<file path="src/rtl/pc_fetch_unit.sv">
// PC register + instruction fetch: fetches imem[pc] over req/ack and presents it to decode over valid/ready.
// Latency: reset release -> imem_req 1 cycle; ack -> ir_valid next cycle; decode accept -> next imem_req next cycle.
// Backpressure: ir_ready low holds ir_out/pc stable in HOLD with no new fetch; missing ack for TIMEOUT cycles latches fault.
module pc_fetch_unit #(
  parameter int          AW       = 10,
  parameter int          DW       = 32,
  parameter int          OFFW     = 8,
  parameter logic [AW-1:0] RESET_PC = '0,
  parameter int          TIMEOUT  = 15
) (
  input  logic          clk,
  input  logic          reset,
  input  logic [AW-1:0] next_pc_in,
  output logic          imem_req,
  output logic [AW-1:0] imem_addr,
  input  logic          imem_ack,
  input  logic [DW-1:0] imem_rdata,
  output logic          ir_valid,
  input  logic          ir_ready,
  output logic [DW-1:0] ir_out,
  output logic [AW-1:0] pc_out,
  output logic [AW-1:0] pc_1_out,
  output logic [AW-1:0] bra_out,
  output logic          fault
);

  // Counter must be able to count up to TIMEOUT.
  localparam int CW = $clog2(TIMEOUT + 1);

  typedef enum logic [1:0] {
    IDLE  = 2'd0,
    FETCH = 2'd1,
    HOLD  = 2'd2,
    FAULT = 2'd3
  } state_t;

  state_t        state_q, state_d;
  logic [AW-1:0] pc_q, pc_d;
  logic [DW-1:0] ir_q, ir_d;
  logic [CW-1:0] cnt_q, cnt_d;
  logic          fault_q, fault_d;

  logic [AW-1:0] offset_sext;

  // State and datapath registers; reset has priority over everything.
  always_ff @(posedge clk) begin
    if (reset) begin
      state_q <= IDLE;
      pc_q    <= RESET_PC;
      ir_q    <= '0;
      cnt_q   <= '0;
      fault_q <= 1'b0;
    end else begin
      state_q <= state_d;
      pc_q    <= pc_d;
      ir_q    <= ir_d;
      cnt_q   <= cnt_d;
      fault_q <= fault_d;
    end
  end

  // Next-state and handshake outputs; ack/ready are only honoured in their own state.
  always_comb begin
    state_d  = state_q;
    pc_d     = pc_q;
    ir_d     = ir_q;
    cnt_d    = cnt_q;
    fault_d  = fault_q;
    imem_req = 1'b0;
    ir_valid = 1'b0;

    unique case (state_q)
      IDLE: begin
        cnt_d   = '0;
        state_d = FETCH;
      end
      FETCH: begin
        imem_req = 1'b1;
        if (imem_ack) begin
          // Ack wins even on the cycle the timeout would otherwise fire.
          ir_d    = imem_rdata;
          cnt_d   = '0;
          state_d = HOLD;
        end else if (cnt_q == CW'(TIMEOUT - 1)) begin
          // This edge is the TIMEOUT-th one without an ack.
          cnt_d   = CW'(TIMEOUT);
          fault_d = 1'b1;
          state_d = FAULT;
        end else begin
          cnt_d = cnt_q + CW'(1);
        end
      end
      HOLD: begin
        ir_valid = 1'b1;
        if (ir_ready) begin
          pc_d    = next_pc_in;
          cnt_d   = '0;
          state_d = FETCH;
        end
      end
      FAULT: begin
        // Sticky until reset.
        fault_d = 1'b1;
      end
      default: begin
        state_d = IDLE;
      end
    endcase
  end

  // Branch offset sign-extended from its top bit.
  always_comb begin
    offset_sext = {{(AW-OFFW){ir_q[OFFW-1]}}, ir_q[OFFW-1:0]};
  end

  // Candidate addresses for the next-address mux; wrap modulo 2^AW.
  always_comb begin
    pc_1_out = pc_q + AW'(1);
    bra_out  = pc_q + AW'(1) + offset_sext;
  end

  assign imem_addr = pc_q;
  assign pc_out    = pc_q;
  assign ir_out    = ir_q;
  assign fault     = fault_q;

endmodule

</file>
<file path="config.mk">
export PLATFORM = ihp-sg13g2
export DESIGN_NAME = pc_fetch_unit
export DESIGN_NICKNAME = d
export VERILOG_FILES = /design/src/rtl/pc_fetch_unit.sv
export SDC_FILE = /design/constraint.sdc
export NUM_CORES = 1
export LEC_CHECK = 0
export ABC_AREA = 0
export BUFFER_PORTS_ARGS = -buffer_cell sg13g2_buf_1
export CORE_ASPECT_RATIO = 2
export CORE_MARGIN = 25
export CORE_UTILIZATION = 54
export DETAILED_ROUTE_END_ITERATION = 8
export PLACE_DENSITY = 0.88
export SYNTH_ARGS = -nofsm -noshare
export SYNTH_HDL_FRONTEND = slang
export SYNTH_SLANG_ARGS = --single-unit
</file>
<file path="constraint.sdc">
create_clock -name clk -period 2.3 [get_ports clk]
set_clock_uncertainty 0.1 [all_clocks]
set_input_delay 0.23 -clock clk [delete_from_list [all_inputs] [get_ports clk]]
set_output_delay 0.23 -clock clk [all_outputs]
set_load 0.005 [all_outputs]
</file>
# Word level (Yosys, flattened, before mapping)
# Cells that the tools add are included.
# W data, S select, Z words.
# totals
ff_bits	49
in_bits	46
output_inout_bits	75
elab_cells	37
# op_classes
n_addsub	3
eq_ne	8
muxes	13
n_reduce_logical	8
# op_table
op	n
$mux W4	3
$pmux W4 S3	1
$add A10 B1 Y10 const B	1
$add A10 B10 Y10	1
$mux W2	3
$ne A2 B2 Y1 const B	3
$pmux W2 S3	1
$reduce_and A2 Y1	3
$reduce_and A3 Y1	2
$add A4 B1 Y4 const B	1
$eq A2 B2 Y1 const B	2
$eq A4 B4 Y1 const B	1
$mux W1	4
$ne A3 B3 Y1 const B	1
$reduce_bool A3 Y1	1
$eq A2 B1 Y1 const B	1
$logic_not A2 Y1	1
$pmux W1 S2	1
$reduce_bool A2 Y1	1

# Longest topological paths before layout
# Gate-level depths: netlist (run 1).
# depth
ltp_word	4
ltp_mapped	9
ltp_nobuf	7

# Worst setup path before layout (run 1)
# No wires, ideal clock.
# synth_timing
path_kind	reg2out
startpoint	register pc_q[0] (netlist: imem_addr[0])
endpoint	output bra_out[9]
t_arrival_ns	1.354
required_ns	1.970
slack_ns	0.616
stages_incl_launch_ff	9
n_path_buf	1
cell_sequence	dfrbpq_1 buf_8 o21ai_1 a221oi_1 nand3_1 a221oi_1 o21ai_1 mux2_1 xnor2_1
# synth_via
elab_chain_len	2
# synth_rtl
item	line	rtl
from (decl)	38	logic [AW-1:0] pc_q, pc_d;
from (signal assigned)	55	pc_q <= pc_d;
$add A10 B1 Y10	119	bra_out = pc_q + AW'(1) + offset_sext;
$add A10 B10 Y10	119	
to (decl)	23	output logic [AW-1:0] bra_out,
# Every way passes these cells.

# Worst setup path in the final report (run 1)
# layout_timing
startpoint	register pc_q[2] (netlist: imem_addr[2])
endpoint	output bra_out[9]
# Same word-level chain as after synthesis.

==> impl_metrics.ini, run 1 <==
[floorplanning]
pin_count = 121
tap_cells = 0
die_width_um = 117
start_util_pct = 55.7
core_um2 = 8830
die_h_um = 185
die-area_um2 = 21700
num_rows = 35

[final_layout]
num-fill-cells = 451
final_nets = 556
drive_gt1_share_pct = 2.91
fin_util_pct = 71.1
syn2layout_area_growth_pct = 27.6
antennaDiodeCount = 0
instances_no_fill = 515
final_area_um2 = 6280

[sta]
hold_viol_final = 0
drv_fanout = 0
maxSlewHeadroom_pct = 88.8
slew_viol_final = 0
fin_crit_sh_pct = 93.3
worst_slew_pin_slew_ns = 0.280
max_freq_mhz = 466
finalSetupViolCount = 0
post-route-min-period_ns = 2.15

[placement]
place_area_um2 = 6070
placed_cells = 495
place_hpwl_um = 10600
numPortBuffers = 120
gp_congestion = 0.575

[logic_synthesis]
synth_common_cells = 98 x nand2_1, 50 x a21oi_1, 49 x dfrbpq_1
netlist_area_um2 = 4920
ys_types = 28
ys_seq_area_share_pct = 48.8
synth_top_area_share_pct = 48.8
ys_warn_count = 1
synth.area.top_cells = dfrbpq_1 49%, nand2_1 14%, a21oi_1 9.2%
ys.flop_type = dfrbpq_1
synth.largest_area_cell = dfrbpq_1
synthesis.instances = 330
synth_most_common_cell = nand2_1
synth.avg_cell_area_um2 = 14.9
ys_seq_elements = 49

[pwr]
p_per_area_nw_per_um2 = 278
p_leak_nw = 183
irDropWorstVdd_mv = 8.54

[worst_setup_path]
critPathSlowestCell = dfrbpq_1
end_kind = output pin
crit_fanout = 6
crit_buf_inv = 2
cp.arrival_ns = 1.82
crit_chain = buf_1 > and3_1 > a221oi_1 > nand3_1 > a221oi_1 > o21ai_1 > mux2_1 > xnor2_1 > buf_1
slowest_delay_ns = 0.23
crit_family = compound AO/OA/AOI/OAI gates
crit_type = register to output pin
cp-start-kind = register
cp.required_ns = 1.97

[clocking]
clk_pin_slew_worst_paths_ns = 0.05
clock_sinks = 49
ctsHoldBuffers = 0
htreeDepth = 3
cts_tree = done
clockBufferDepth = 2
ctsRootBufferMaster = buf_4
insertion_delay_ns = 0.23
cts_buffers = 9

[grt]
grt_max_degree = 9
grt_overflow = 0
grt_pass1_wl_um = 18600
antenna_found_initial = 0
grt_usage_pct = 7.94
grt_pass1_vias = 2566

[detailed_routing]
drc = 0
routed_wl_um = 12300
vias = 2633
drt_iter0_markers = 208
viasPerCell = 5.11
drtPass1Iterations = 4
avgRoutedWirePerCell_um = 23.9
antenna_left = 0

[run_status]
status = finished, final reports clean

[flow_run]
maxCapViolations = 0

[min_path]
hold_path.class = input pin to register
[tightest hold or removal path, stage by stage]
cell     delay (ns)
buf_1          0.05
nand2_1        0.03
a21oi_1        0.05
[path summary, 6_finish.rpt]
| path | start | endpoint | slack (ns) | depth (start not counted) |
|---|---|---|---|---|
| worst max-delay path | imem_addr[2]$_SDFFE_PP0P_ | bra_out[9] | 0.15 | 9 |
| worst min-delay path | next_pc_in[1] | imem_addr[1]$_SDFFE_PP0P_ | 0.06 | 3 |
| worst max register to register | state_q[0]$_SDFFE_PP0P_ | ir_out[15]$_SDFFE_PP0P_ | 0.88 | 7 |
| worst min register to register | ir_out[23]$_SDFFE_PP0P_ | ir_out[23]$_SDFFE_PP0P_ | 0.20 | 2 |
[cells by family after synthesis]
logic type | share of synthesized area, %
XOR/XNOR | 7.68
other | 0.148
multiplexers | 0.738
AO/OA/AOI/OAI | 14.2
flip-flops | 48.8
AND/OR/NAND/NOR | 21.7
buffers and inverters | 6.68
[state kept, by name, summed over array words and instances (netlist names)]
signal	flops
cnt_q	4
fault	1
imem_addr	10
ir_out	32
state_q	2
[per-stage QoR]
step / hold slack, ns / total power, mW / worst slack [ns] / setup TNS, ns
5_1_grt: 0.0326 / 1.81 / -0.00531 / -0.00531
3_5_place_dp: 0.190 / 1.42 / 0.210 / 0
4_1_cts: 0.0477 / 1.76 / 0.0539 / 0
3_3_place_gp: 0.181 / 1.41 / 0.353 / 0
2_1_floorplan: 0.171 / 1.33 / 0.616 / 0
6_report: 0.0572 / 1.75 / 0.155 / 0
[area by class of cell]
cell class / count / area, µm² / area share [%]
Clock inverter: 7 / 38.1 / 0.607
Multi-Input combinational cell: 238 / 2180 / 34.8
Clock buffer: 9 / 131 / 2.08
Inverter: 15 / 81.6 / 1.30
Timing Repair Buffer: 148 / 1090 / 17.3
Sequential cell: 49 / 2400 / 38.2
Tie cell: 49 / 356 / 5.67
[layout by cell type, fill, tap and decap left out]
cell,n
buf_1,145
nand2_1,98
a21oi_1,50
dfrbpq_1,49
tiehi,49
inv_1,22
xnor2_1,22
o21ai_1,18
buf_4,10
nor2_1,9
nand3_1,5
nor3_1,5
xor2_1,4
a221oi_1,4
and2_1,4
nand2b_1,3
and3_1,2
nor2b_1,2
mux2_1,2
nand4_1,2
buf_2,2
nor2_2,1
nor4_2,1
nand2_2,1
or2_1,1
nor4_1,1
a21o_1,1
nand3b_1,1
a22oi_1,1
[per-layer routing]
metal   vias to the layer above  track usage [%]  wire, µm
Metal4                        0           0.0437       672
Metal5                        -                0         0
Metal3                       80             11.0      5070
Metal1                     1428                -         -
Metal2                     1125             22.2      6590
[report_power, final]
group          total (mW)  switching, mW  internal [mW]
registers            1.22         0.0221           1.20
logic               0.178          0.106         0.0714
clock network       0.347          0.193          0.153
[timing repair]
action / in CTS / in global routing
pin swaps: 1 / 5
resized for setup: 0 / 2
endpoints found under the hold margin: 0 / 0
setup buffers: 1 / 3
gates cloned: 0 / 0
setup endpoints to repair: 2 / 3
Power figures use the tool's default switching activity.
==> run 2, diff against run 1 <==
BUFFER_PORTS_ARGS = -buffer_cell sg13g2_buf_2   (was -buffer_cell sg13g2_buf_1)
==> run 2 against run 1 <==
Effect of this change:
- cell count up 0.39%
- largest cell class unchanged
- combinational power grew 12%
- fmax rose by 0.72%
- register-to-register slack got worse by 0.02 ns
- utilization increased by 2.5 points
- highest routed layer unchanged
- via count grew 2.6%
- largest power group unchanged
==> impl_metrics.ini, run 2 (synthesized netlist as in run 1, its figures left out) <==
[run_status]
status = finished, final reports clean

[sta]
postLayoutSetupSlackWorst_ns = 0.170
drv_fanout = 0
fin_tns_setup_ns = 0
hold_slack_ns = 0.0650
rsz0062_at_grt = false
max_freq_mhz = 470
slew_viol_final = 0
post-route-min-period_ns = 2.13
fin_crit_sh_pct = 92.6
worst_slew_pin_slew_ns = 0.285
maxSlewHeadroom_pct = 88.6
hold_viol_final = 0
finalSetupViolCount = 0

[grt]
top_usage_layer = Metal2
use_metal3_pct = 11.4
grt_overflow = 0
grt_max_degree = 9
antenna_found_initial = 0
grt_pass1_vias = 2611
use_metal4_pct = 0.175
grt_usage_pct = 7.97
use_metal2_pct = 21.6
grt_pass1_wl_um = 18600

[pwr]
irDropWorstVdd_mv = 5.45
seqPwrFrac_pct = 69.3
p_int_mw = 1.44
switchingPower_uw = 320
p_leak_nw = 174
pwr-share-comb_pct = 11.3
sw_frac_of_total_pct = 18.1
pwr-share-clk_pct = 19.4
p_per_area_nw_per_um2 = 271

[floorplanning]
pin_count = 121
num_rows = 35
die_width_um = 117
tap_cells = 0
core_um2 = 8830
die-area_um2 = 21700
die_h_um = 185
start_util_pct = 55.7

[final_layout]
seq_area_um2 = 2400
drive_gt1_share_pct = 25.5
largest_reg_flops = 32
antennaDiodeCount = 0
syn2layout_area_growth_pct = 32.2
final_common_cell = buf_2
num-fill-cells = 448
final_cell_mix = 120 x buf_2, 98 x nand2_1, 50 x a21oi_1
final_nets = 558
multi_input_area_um2 = 2180

[placement]
place_ws_ns = 0.325
numPortBuffers = 120
gp_congestion = 0.581
place_hpwl_um = 10800

[flow_run]
maxCapViolations = 0

[worst_setup_path]
cp.required_ns = 1.97
crit_fanout = 7
crit_family = simple AND/OR/NAND/NOR gates
crit_type = register to output pin
crit_buf_inv = 2
crit_chain = nand3_1 > buf_4 > nor2_1 > or2_1 > a221oi_1 > o21ai_1 > mux2_1 > xnor2_1 > buf_2
end_kind = output pin
cp-start-kind = register
slowest_delay_ns = 0.25
cp.arrival_ns = 1.80
critPathSlowestCell = dfrbpq_1

[clocking]
ctsRootBufferMaster = buf_4
clk_pin_slew_worst_paths_ns = 0.05
htreeDepth = 3
cts_resized = 0
clock_sinks = 49
cts_buffers = 9
cts_tree = done
clockBufferDepth = 2
insertion_delay_ns = 0.23

[detailed_routing]
avgRoutedWirePerCell_um = 24.4
viasPerCell = 5.22
drtPass1Iterations = 4
vias = 2701
drt_iter0_markers = 146
drc = 0
routed_wl_um = 12600
antenna_left = 0

[min_path]
hold_path.class = input pin to register
## run 2: cell types whose count changed in the layout (fill, tap and decap cells not counted)
cell / delta
nor2_1: +1
nor2_2: -1
buf_1: -116
buf_2: +118
## run 2: metrics by stage
| stage | std cells | power (mW) | util (%) | instance area, µm² |
|---|---|---|---|---|
| 5_1_grt | 517 | 1.83 | 73.6 | 6500 |
| 2_1_floorplan | 378 | 1.33 | - | 5270 |
| 3_3_place_gp | 497 | 1.43 | 71.3 | 6300 |
| 6_report | 517 | 1.76 | 73.6 | 6500 |
| 4_1_cts | 513 | 1.77 | 73.2 | 6460 |
| 3_5_place_dp | 497 | 1.44 | 71.3 | 6300 |
## run 2: metal layers
metal   part of all wire [%]  routed length, µm
Metal2                    55               6940
Metal3                    41               5230
Metal4                   3.5                436
Metal5                     0                  0
## run 2: worst paths after layout
check / startpoint / end / slack (ns) / cells past startpoint
setup / recovery: imem_addr[2]$_SDFFE_PP0P_ / bra_out[8] / 0.17 / 9
hold / removal: imem_rdata[3] / ir_out[3]$_SDFFE_PP0P_ / 0.07 / 3
setup reg to reg: state_q[0]$_SDFFE_PP0P_ / ir_out[13]$_SDFFE_PP0P_ / 0.86 / 7
hold reg to reg: fault$_SDFFE_PP0P_ / fault$_SDFFE_PP0P_ / 0.20 / 2
## run 2: area by class of cell
| class | count | share of cell area (%) |
|---|---|---|
| clock buffer | 9 | 2.01 |
| clock inverter | 7 | 0.586 |
| inverter | 15 | 1.26 |
| multi-input combinational | 238 | 33.5 |
| sequential | 49 | 36.9 |
| tie | 49 | 5.47 |
| timing repair buffer | 150 | 20.2 |
## run 2: repair_timing
| item | 4_1_cts | 5_1_grt |
|---|---|---|
| hold buffers | 0 | 0 |
| setup buffers | 0 | 4 |
| endpoints found under the setup margin | 0 | 2 |
## run 2: power groups by stage
stage / sequential, mW / combinational (mW) / clock, mW
4_1_cts: 1.22 / 0.201 / 0.352
6_report: 1.22 / 0.200 / 0.342
3_5_place_dp: 1.24 / 0.200 / 0
3_3_place_gp: 1.24 / 0.195 / 0
5_1_grt: 1.22 / 0.223 / 0.384
2_1_floorplan: 1.24 / 0.0972 / 0
## run 2: tightest hold or removal path: cells and delay by family
family          cells  cell delay, ns
compound gates      1            0.05
buf+inv             1            0.06
simple gates        1            0.03
